<file path="src/rtl/shift_ctrl.sv">
// shift_ctrl: sequencer for an external 8-bit left/right shift register.
// Takes a byte on a ready/start handshake and parallel-loads it into the register.
// It then clocks eight bits out and in at DIV cycles per bit.
// At the end it returns the captured byte with a one-cycle done pulse.
// Optional feature macro: SHIFT_CTRL_LOOPBACK_EN adds a loopback input that, when
// latched high, feeds the register's serial output back to its serial input.
module shift_ctrl #(
  parameter int unsigned DIV = 4
) (
  input  logic       clk,
  input  logic       rst,
  input  logic       start,
  input  logic       dir,
  input  logic [7:0] tx_data,
`ifdef SHIFT_CTRL_LOOPBACK_EN
  input  logic       loopback,
`endif
  output logic       ready,
  output logic       busy,
  output logic       done,
  output logic [7:0] rx_data,
  input  logic       serial_in,
  output logic       serial_out,
  output logic [7:0] sr_parallel_in,
  input  logic [7:0] sr_parallel_out,
  output logic       sr_serial_in,
  input  logic       sr_serial_out,
  output logic       sr_load,
  output logic       sr_lshift,
  output logic       sr_rshift,
  output logic       sr_en
);

  localparam logic [1:0] ST_IDLE  = 2'd0;
  localparam logic [1:0] ST_LOAD  = 2'd1;
  localparam logic [1:0] ST_SHIFT = 2'd2;
  localparam logic [1:0] ST_DONE  = 2'd3;

  localparam logic [7:0] DIV_M1 = 8'(DIV - 1);

  logic [1:0] state_q, state_d;
  logic [7:0] div_q, div_d;
  logic [2:0] bit_q, bit_d;
  logic       dir_q, dir_d;
  logic       lb_q, lb_d;
  logic       ready_q, ready_d;
  logic       busy_q, busy_d;
  logic       done_q, done_d;
  logic [7:0] rx_q, rx_d;
  logic [7:0] pin_q, pin_d;
  logic       load_q, load_d;
  logic       lsh_q, lsh_d;
  logic       rsh_q, rsh_d;
  logic       en_q, en_d;

  // Next-state and next-output computation for the transfer sequence
  always_comb begin
    state_d = state_q;
    div_d   = div_q;
    bit_d   = bit_q;
    dir_d   = dir_q;
    lb_d    = lb_q;
    ready_d = ready_q;
    done_d  = 1'b0;
    rx_d    = rx_q;
    pin_d   = pin_q;
    load_d  = 1'b0;
    lsh_d   = lsh_q;
    rsh_d   = rsh_q;
    en_d    = 1'b0;
    case (state_q)
      ST_IDLE: begin
        if (start) begin
          dir_d   = dir;
          pin_d   = tx_data;
`ifdef SHIFT_CTRL_LOOPBACK_EN
          lb_d    = loopback;
`else
          lb_d    = 1'b0;
`endif
          ready_d = 1'b0;
          load_d  = 1'b1;
          state_d = ST_LOAD;
        end
      end
      ST_LOAD: begin
        div_d   = 8'd0;
        bit_d   = 3'd0;
        rsh_d   = ~dir_q;
        lsh_d   = dir_q;
        state_d = ST_SHIFT;
      end
      ST_SHIFT: begin
        if (div_q == DIV_M1) begin
          div_d = 8'd0;
          bit_d = bit_q + 3'd1;
          if (bit_q == 3'd7) state_d = ST_DONE;
        end else begin
          div_d = div_q + 8'd1;
        end
      end
      default: begin
        rx_d    = sr_parallel_out;
        done_d  = 1'b1;
        ready_d = 1'b1;
        rsh_d   = 1'b0;
        lsh_d   = 1'b0;
        div_d   = 8'd0;
        bit_d   = 3'd0;
        state_d = ST_IDLE;
      end
    endcase
    // Enable is registered, so it is decided from the divider value of the coming cycle;
    // the load cycle enables the register too.
    if (load_d || ((state_d == ST_SHIFT) && (div_d == DIV_M1))) en_d = 1'b1;
    busy_d = ~ready_d;
  end

  // State and output registers with synchronous active-low reset
  always_ff @(posedge clk) begin
    if (!rst) begin
      state_q <= ST_IDLE;
      div_q   <= 8'd0;
      bit_q   <= 3'd0;
      dir_q   <= 1'b0;
      lb_q    <= 1'b0;
      ready_q <= 1'b1;
      busy_q  <= 1'b0;
      done_q  <= 1'b0;
      rx_q    <= 8'h00;
      pin_q   <= 8'h00;
      load_q  <= 1'b0;
      lsh_q   <= 1'b0;
      rsh_q   <= 1'b0;
      en_q    <= 1'b0;
    end else begin
      state_q <= state_d;
      div_q   <= div_d;
      bit_q   <= bit_d;
      dir_q   <= dir_d;
      lb_q    <= lb_d;
      ready_q <= ready_d;
      busy_q  <= busy_d;
      done_q  <= done_d;
      rx_q    <= rx_d;
      pin_q   <= pin_d;
      load_q  <= load_d;
      lsh_q   <= lsh_d;
      rsh_q   <= rsh_d;
      en_q    <= en_d;
    end
  end

  assign ready          = ready_q;
  assign busy           = busy_q;
  assign done           = done_q;
  assign rx_data        = rx_q;
  assign sr_parallel_in = pin_q;
  assign sr_load        = load_q;
  assign sr_lshift      = lsh_q;
  assign sr_rshift      = rsh_q;
  assign sr_en          = en_q;
  // The register's serial output is already a flop; pass it straight through.
  assign serial_out     = sr_serial_out;
`ifdef SHIFT_CTRL_LOOPBACK_EN
  assign sr_serial_in   = lb_q ? sr_serial_out : serial_in;
`else
  assign sr_serial_in   = serial_in;
`endif

endmodule

</file>
<file path="config.mk">
export PLATFORM = asap7
export DESIGN_NAME = shift_ctrl
export DESIGN_NICKNAME = d
export VERILOG_FILES = /design/src/rtl/shift_ctrl.sv
export SDC_FILE = /design/constraint.sdc
export NUM_CORES = 1
export LEC_CHECK = 0
export ABC_CLOCK_PERIOD_IN_PS = 290
export BUFFER_PORTS_ARGS = -buffer_cell BUFx2_ASAP7_75t_R
export CAP_MARGIN = 20
export CELL_PAD_IN_SITES_DETAIL_PLACEMENT = 2
export CELL_PAD_IN_SITES_GLOBAL_PLACEMENT = 2
export CORE_ASPECT_RATIO = 1.5
export CORE_MARGIN = 2
export CORE_UTILIZATION = 33
export CORNER = TC
export DETAILED_ROUTE_END_ITERATION = 8
export PLACE_DENSITY = 0.79
export SLEW_MARGIN = 20
export SYNTH_ARGS = -nofsm -noshare
export SYNTH_HDL_FRONTEND = slang
export SYNTH_SLANG_ARGS = --single-unit
</file>
<file path="constraint.sdc">
# times in ps, capacitances in fF
create_clock -name clk -period 290 [get_ports clk]
set_clock_uncertainty 20 [all_clocks]
set_input_delay 87 -clock clk [delete_from_list [all_inputs] [get_ports clk]]
set_output_delay 87 -clock clk [all_outputs]
set_load 1 [all_outputs]
</file>
==> impl_metrics.tcl, run 1 <==
set metrics [dict create \
    hold_buffers 0 \
    routedWlPerCell_um 1.73 \
    outcome "completed" \
    crit_slowest_cell "DFFHQNx1" \
    antenna_cells 0 \
    placedCellCount 280 \
    synth_cells 169 \
    grt_pass1_wl_um 796 \
    place_area_um2 27.5 \
    first_pass_iters 2 \
    final_common_cell "BUFx2" \
    synth_area_um2 22.6 \
    crit_start "div_q[0]" \
    cp.arrival_ps 292 \
    clkTransAtPathRegs_ps 36 \
    pwr-share-comb 0.128 \
    postRouteAntennaNets 0 \
    wl_um 499 \
    most-common-layout-cells "BUFx2 (47), DFFHQNx1 (37), INVx1 (32), AND3x1 (11), OR2x2 (11)" \
    wirelength_m2_um 185 \
    grt.busiest_layer "M3" \
    hp-start "sr_parallel_out[4]" \
    gr-total-overflow 0 \
    drive_gt1_frac 0.472 \
    io_pins 47 \
    fmax_ghz 3.70 \
    max_stage_delay_ps 73 \
    synth_seq_cells 37 \
    h-tree-depth 2 \
    period_minus_slack_ps 270 \
    fin_cells 288 \
    nets 237 \
    rsz0062_at_grt "no" \
    die_y_um 14.1 \
    timing.max_slew.rel_slack 0.738 \
    startpoint_type "register" \
    hp-class "input pin to register" \
    fin_crit_sh 0.933 \
    finalSetupViolCount 0 \
    tns_ps 0 \
    power_density_mw_per_mm2 10300 \
    crit_chain "OR5x1, OR3x1, XOR2x2, AOI21x1, AO21x2" \
    wl_m4_um 36 \
    netSwitchingPower_mw 0.0694 \
    worst-path-buf-inv 0 \
    cpLargestDelayFamily "simple AND/OR/NAND/NOR gates" \
    final_core_util 0.435 \
    reg2reg_from "div_q[0]" \
    m4_usage 0.0170 \
    grt_use_m2 0.0781 \
    place.gp.congestion 0.525 \
    cts_root_buf "BUFx2" \
    ys_warn_count 1 \
    postLayoutCellArea_um2 28.3 \
    grt_max_degree 23 \
    synth_cell_type_count 25 \
    seqPwrFrac 0.553 \
    dp_worst_setup_slack_ps 22.0 \
    use_m3 0.0853 \
    holdWs_ps 29.0 \
    dieArea_um2 152 \
    n_fill_cell 419 \
    ir_drop_v 0.00241 \
    tightestPinTransition_ps 83.7 \
    cts_resized 0 \
    drc 0 \
    drt_iter0_drc 36 \
    final_max_slew_viol_count 0 \
    fin_ws_ps 19.6 \
    coreArea_um2 65.1 \
    cts_buffers 5 \
    required_ps 312 \
    start_util 0.348 \
    wl_m3_um 236 \
    clkPwrFrac 0.319 \
    dp.final_hpwl_um 401 \
    cts_tree "built" \
    die_x_um 10.8 \
    crit_fanout 5 \
    cts_num_sinks 37 \
    track_usage 0.0416 \
    power_mw 0.293 \
    clock_latency_ps 53 \
    vias_per_cell 5.31 \
    critPathKind "register to register" \
    hold_violations 0 \
    ys_seq_area_frac 0.477 \
    p_int_mw 0.223 \
    rows 36 \
    async_flop_share 0 \
    postCtsSetupBuffers 0 \
    synth.avg_cell_area_um2 0.134 \
    max-clock-path-buffers 2 \
    worstSetupEndpointType "register" \
    synth_ff_type "DFFHQNx1" \
    syn_nets 191 \
    maxCapViolCount 0 \
    grt_pass1_vias 1629 \
    dr_total_vias 1530 \
    port-buffer-count 42 \
    syn_to_final_growth_pct 25.2 \
    switching_share 0.237 \
    p_leak_nw 26.1 \
]
## registers in the layout, indices dropped and copies added, names as in the netlist
register and count:
bit_q 3, busy 1, dir_q 1, div_q 8, done 1, ready 1, rx_data 8, sr_en 1
sr_load 1, sr_lshift 1, sr_parallel_in 8, sr_rshift 1, state_q 2
## worst paths after layout
path	endpoint	slack, ps	depth (start not counted)
min reg2reg	busy	44	1
max	sr_en	20	5
min	rx_data[4]	29	2
max reg2reg	sr_en	20	5
## synthesized netlist by cell type, types with 4 or more instances
master,number,area [um^2]
DFFHQNx1,37,10.8
INVx1,32,1.40
AND3x1,11,0.962
OR2x2,11,0.962
AO22x1,10,1.31
OA211x2,10,1.17
AND2x2,8,0.700
BUFx2,8,0.583
AND4x1,7,0.714
OA21x2,5,0.510
XOR2x2,5,0.802
OAI21x1,4,0.467
OR3x1,4,0.350
## worst reg2reg max path, delay by kind of cell (launching register included)
family	cells	stage delay [ps]
compound gates	2	34
xor+xnor	1	31
flops	1	73
simple gates	2	102
## power groups by stage
| stage | sequential, mW | clock [mW] | combinational, mW |
|---|---|---|---|
| 6_report | 0.162 | 0.0935 | 0.0374 |
| 4_1_cts | 0.162 | 0.0957 | 0.0384 |
| 3_3_place_gp | 0.168 | 0 | 0.0380 |
| 2_1_floorplan | 0.168 | 0 | 0.0267 |
| 3_5_place_dp | 0.169 | 0 | 0.0382 |
| 5_1_grt | 0.162 | 0.100 | 0.0402 |
## logic make-up after synthesis
kind of cell | count (synthesis) | share of synthesized area
DFF | 37 | 0.477
AOI/OAI and AO/OA | 33 | 0.171
xor gates and xnor gates | 7 | 0.0496
and+or+nand+nor | 48 | 0.194
buffers and inverters | 44 | 0.108
## per-layer routing
metal,vias to the layer above,part of all wire
M1,645,-
M2,789,0.37
M3,62,0.47
M4,32,0.072
M5,2,0.082
M6,0,0
M7,-,0
## final cells by class
type	count	area, um^2	share of cell area
timing repair buffer	51	3.85	0.136
inverter	32	1.40	0.0494
clock buffer	8	0.802	0.0283
multi-input combinational	88	9.39	0.331
sequential	37	10.8	0.381
tap	72	2.10	0.0741
(Power assumes the default switching activity.)
==> inputs of run 2 (changes only) <==
- MAX_ROUTING_LAYER: unset -> M5
- REMOVE_ABC_BUFFERS: unset -> 1
==> impl_metrics.tcl, run 2 (synthesized netlist as in run 1, its figures left out) <==
set metrics [dict create \
    seq_area_um2 10.8 \
    cts_tree "built" \
    grt_pass1_wl_um 809 \
    worstSetupEndpointType "register" \
    crit_slowest_cell "DFFHQNx1" \
    crit_chain "OR5x1, OR3x1, XOR2x2, AND3x1" \
    hold_buffers 0 \
    tightestPinTransition_ps 80.7 \
    fin_crit_sh 0.933 \
    wl_um 513 \
    wl_m4_um 35 \
    p_leak_nw 26.8 \
    h-tree-depth 2 \
    ir_drop_v 0.00271 \
    fmax_ghz 3.70 \
    cts_root_buf "BUFx2" \
    grt_pass1_vias 1636 \
    finalSetupViolCount 0 \
    track_usage 0.0555 \
    drive_gt1_frac 0.472 \
    hp-class "input pin to register" \
    hold_violations 0 \
    hold_end "rx_data[4]" \
    antenna_cells 0 \
    tns_ps 0 \
    rsz0062_at_grt "no" \
    drt_iter0_drc 39 \
    cts_num_sinks 37 \
    holdPathStages 2 \
    startpoint_type "register" \
    port-buffer-count 42 \
    n_fill_cell 435 \
    dr_total_vias 1586 \
    vias_per_cell 5.51 \
    drc 0 \
    dp.final_hpwl_um 400 \
    die_y_um 14.1 \
    postRouteAntennaNets 0 \
    cts_buffers 5 \
    clock_latency_ps 55 \
    crit_fanout 6 \
    coreArea_um2 65.1 \
    first_pass_iters 2 \
    grt_max_degree 26 \
    gr-total-overflow 0 \
    io_pins 47 \
    wl_m3_um 238 \
    required_ps 311 \
    r2r_cells 4 \
    period_minus_slack_ps 271 \
    syn_to_final_growth_pct 27.0 \
    place.gp.congestion 0.533 \
    rows 36 \
    outcome "completed" \
    start_util 0.348 \
    final_common_cell "BUFx2" \
    clkTransAtPathRegs_ps 38 \
    timing.max_slew.rel_slack 0.748 \
    multiInputGateArea_um2 9.39 \
    maxCapViolCount 0 \
    regToRegEndpoint "div_q[7]" \
    die_x_um 10.8 \
    holdWs_ps 27.8 \
    dieArea_um2 152 \
    max_stage_delay_ps 68 \
    critPathKind "register to register" \
    final_max_slew_viol_count 0 \
    cp.arrival_ps 292 \
    max-clock-path-buffers 2 \
    wirelength_m2_um 188 \
    routedWlPerCell_um 1.78 \
    most-common-layout-cells "BUFx2 (47), DFFHQNx1 (37), INVx1 (32), AND3x1 (11), OR2x2 (11)" \
    reg2reg_from "state_q[1]" \
    power_density_mw_per_mm2 11600 \
    r2r_slack_ps 19 \
    nets 237 \
    hp-start "sr_parallel_out[4]" \
    power_mw 0.333 \
]
[run 2: cell types whose count changed in the layout (fill, tap and decap cells not counted)]
cell,before,now
BUFx10,1,2
BUFx4f,2,0
BUFx24,0,1
[run 2: stage by stage]
step	cell area, um^2	utilization	std cells	setup WS, ps
2_1_floorplan	21.6	-	157	7.57
3_5_place_dp	27.4	0.422	279	16.0
3_3_place_gp	27.4	0.422	279	20.4
4_1_cts	28.6	0.440	287	11.8
6_report	28.7	0.442	288	19.4
5_1_grt	28.7	0.442	288	10.8
[run 2: layout make-up]
| class | instances | share of cell area |
|---|---|---|
| sequential | 37 | 0.375 |
| multi-input combinational | 88 | 0.327 |
| timing repair buffer | 51 | 0.134 |
| tap | 72 | 0.0731 |
| inverter | 32 | 0.0487 |
| clock buffer | 8 | 0.0421 |
[run 2: how the worst max path moves through the flow]
stage,start,end,slack [ps]
floorplan,state_q[1],sr_en,8
global placement,state_q[1],div_q[7],20
detailed placement,state_q[1],div_q[7],16
CTS,state_q[1],div_q[7],12
global route,state_q[1],sr_en,11
finish,state_q[1],div_q[7],19
[run 2: power by group]
group          switching [mW]  leakage [nW]  internal [mW]  total [mW]
registers             0.00282          8.21          0.159       0.162
logic                  0.0176          16.9         0.0205      0.0381
clock network          0.0531          1.67         0.0804       0.133
[run 2: critical path: cells and delay by family (launching register included)]
| family | cells | cell delay (ps) |
|---|---|---|
| and+or+nand+nor | 3 | 130 |
| DFF | 1 | 68 |
| xor gates and xnor gates | 1 | 38 |
[run 2: what timing repair did]
item / CTS / global route
gates resized for setup: 0 / 0
endpoints found under the setup margin: 0 / 1
setup buffers: 0 / 1
[run 2: routing by layer]
layer	share of wire	vias to the layer above	track usage
M7	0	-	-
M6	0	0	-
M5	0.099	0	0.0280
M4	0.068	39	0.0154
M3	0.46	74	0.0855
M2	0.37	828	0.0794
M1	-	645	-
==> inputs of run 3 (changes only) <==
- CELL_PAD_IN_SITES_DETAIL_PLACEMENT: 2 -> unset
- CELL_PAD_IN_SITES_GLOBAL_PLACEMENT: 2 -> unset
- CORE_UTILIZATION: 33 -> 45
- PLACE_DENSITY: 0.79 -> 0.71
==> impl_metrics.tcl, run 3 (synthesized netlist as in run 1, its figures left out) <==
set metrics [dict create \
    maxCapViolCount 0 \
    wl_m4_um 26 \
    p_int_mw 0.228 \
    place.gp.congestion 0.515 \
    io_pins 47 \
    grt_pass1_wl_um 707 \
    clkPwrFrac 0.329 \
    gr-total-overflow 0 \
    outcome "completed" \
    r2r_cells 4 \
    final_common_cell "BUFx2" \
    hold_violations 0 \
    hold_end "rx_data[2]" \
    die_y_um 12.7 \
    rows 31 \
    dp.final_hpwl_um 353 \
    n_fill_cell 257 \
    seqPwrFrac 0.547 \
    postRouteAntennaNets 0 \
    max-clock-path-buffers 2 \
    wirelength_m2_um 162 \
    worstSetupEndpointType "register" \
    h-tree-depth 2 \
    final_core_util 0.582 \
    vias_per_cell 5.74 \
    hp-class "input pin to register" \
    period_minus_slack_ps 275 \
    coreArea_um2 47.9 \
    power_density_mw_per_mm2 10600 \
    track_usage 0.0562 \
    port-buffer-count 42 \
    r2r_slack_ps 15 \
    final_max_slew_viol_count 0 \
    tightestPinTransition_ps 79.5 \
    antenna_cells 0 \
    rsz0062_at_grt "no" \
    cts_num_sinks 37 \
    fin_crit_sh 0.947 \
    reg2reg_from "state_q[1]" \
    die_x_um 9.79 \
    holdWs_ps 30.6 \
    grt_pass1_vias 1553 \
    postCtsSetupBuffers 0 \
    finalSetupViolCount 0 \
    cts_buffers 5 \
    drive_gt1_frac 0.467 \
    first_pass_iters 3 \
    startpoint_type "register" \
    timing.max_slew.rel_slack 0.751 \
    clock_latency_ps 52 \
    dr_total_vias 1585 \
    cts_tree "built" \
    hold_buffers 0 \
    wl_m3_um 220 \
    p_leak_nw 25.8 \
    crit_fanout 6 \
    cts_resized 0 \
    grt_max_degree 26 \
    fmax_ghz 3.64 \
    most-common-layout-cells "BUFx2 (48), DFFHQNx1 (37), INVx1 (32), AND3x1 (11), OR2x2 (11)" \
    start_util 0.472 \
    ir_drop_v 0.00531 \
    regToRegEndpoint "div_q[7]" \
    required_ps 309 \
    drc 0 \
    power_mw 0.296 \
    switching_share 0.229 \
    drt_iter0_drc 23 \
    netSwitchingPower_mw 0.0677 \
    cp.arrival_ps 294 \
    syn_to_final_growth_pct 23.3 \
    wl_um 442 \
    tns_ps 0 \
    routedWlPerCell_um 1.60 \
    cts_root_buf "BUFx2" \
    clkTransAtPathRegs_ps 33 \
    critPathKind "register to register" \
    nets 235 \
    dieArea_um2 124 \
    holdPathStages 2 \
    hp-start "sr_parallel_out[2]" \
    pwr-share-comb 0.125 \
]
-- run 3: cell types whose count changed in the layout (fill, tap and decap cells not counted) --
cell    before  now
BUFx24       1    0
BUFx2       47   48
BUFx3        9    7
-- run 3: area by class of cell --
type	instances	area, um^2	share of cell area
Multi-Input combinational cell	88	9.39	0.336
Tap cell	62	1.81	0.0648
Inverter	32	1.40	0.0502
Sequential cell	37	10.8	0.387
Timing Repair Buffer	49	3.67	0.132
Clock buffer	8	0.846	0.0303
-- run 3: per-stage QoR --
step                setup slack (ps)  instance area [um^2]  instances
global route                    7.05                  27.9        276
floorplan                       7.57                  21.6        157
global placement                23.5                  27.1        268
CTS                             14.9                  27.9        276
detailed placement              17.3                  27.1        268
finish                          15.4                  27.9        276
-- run 3: layer usage --
layer,vias up,GRT usage,share of wire
M7,-,-,0
M6,0,-,0
M5,0,0.0206,0.072
M4,39,0.0170,0.059
M3,73,0.0902,0.50
M2,832,0.0819,0.37
M1,641,-,-
-- run 3: power by group through the flow --
stage | Combinational (mW) | Sequential, mW | Clock, mW
after floorplan | 0.0195 | 0.170 | 0
after global placement | 0.0368 | 0.168 | 0
after detailed placement | 0.0373 | 0.169 | 0
after CTS | 0.0374 | 0.162 | 0.0990
after global routing | 0.0394 | 0.162 | 0.103
final | 0.0369 | 0.162 | 0.0974
-- run 3: worst max-delay path, cell delays in order (launching register included) --
cell      delay [ps]
DFFHQNx1          69
OR5x1             66
OR3x1             42
XOR2x2            39
AND3x1            26
-- run 3: how the worst max path moves through the flow --
| stage | startpoint | endpoint | slack (ps) | cells past startpoint |
|---|---|---|---|---|
| 2_1_floorplan | state_q[1] | sr_en | 8 | 5 |
| 3_3_place_gp | div_q[2] | div_q[7] | 23 | 4 |
| 3_5_place_dp | div_q[2] | div_q[7] | 17 | 4 |
| 4_1_cts | state_q[1] | div_q[7] | 15 | 4 |
| 5_1_grt | state_q[1] | div_q[7] | 7 | 4 |
| 6_report | state_q[1] | div_q[7] | 15 | 4 |
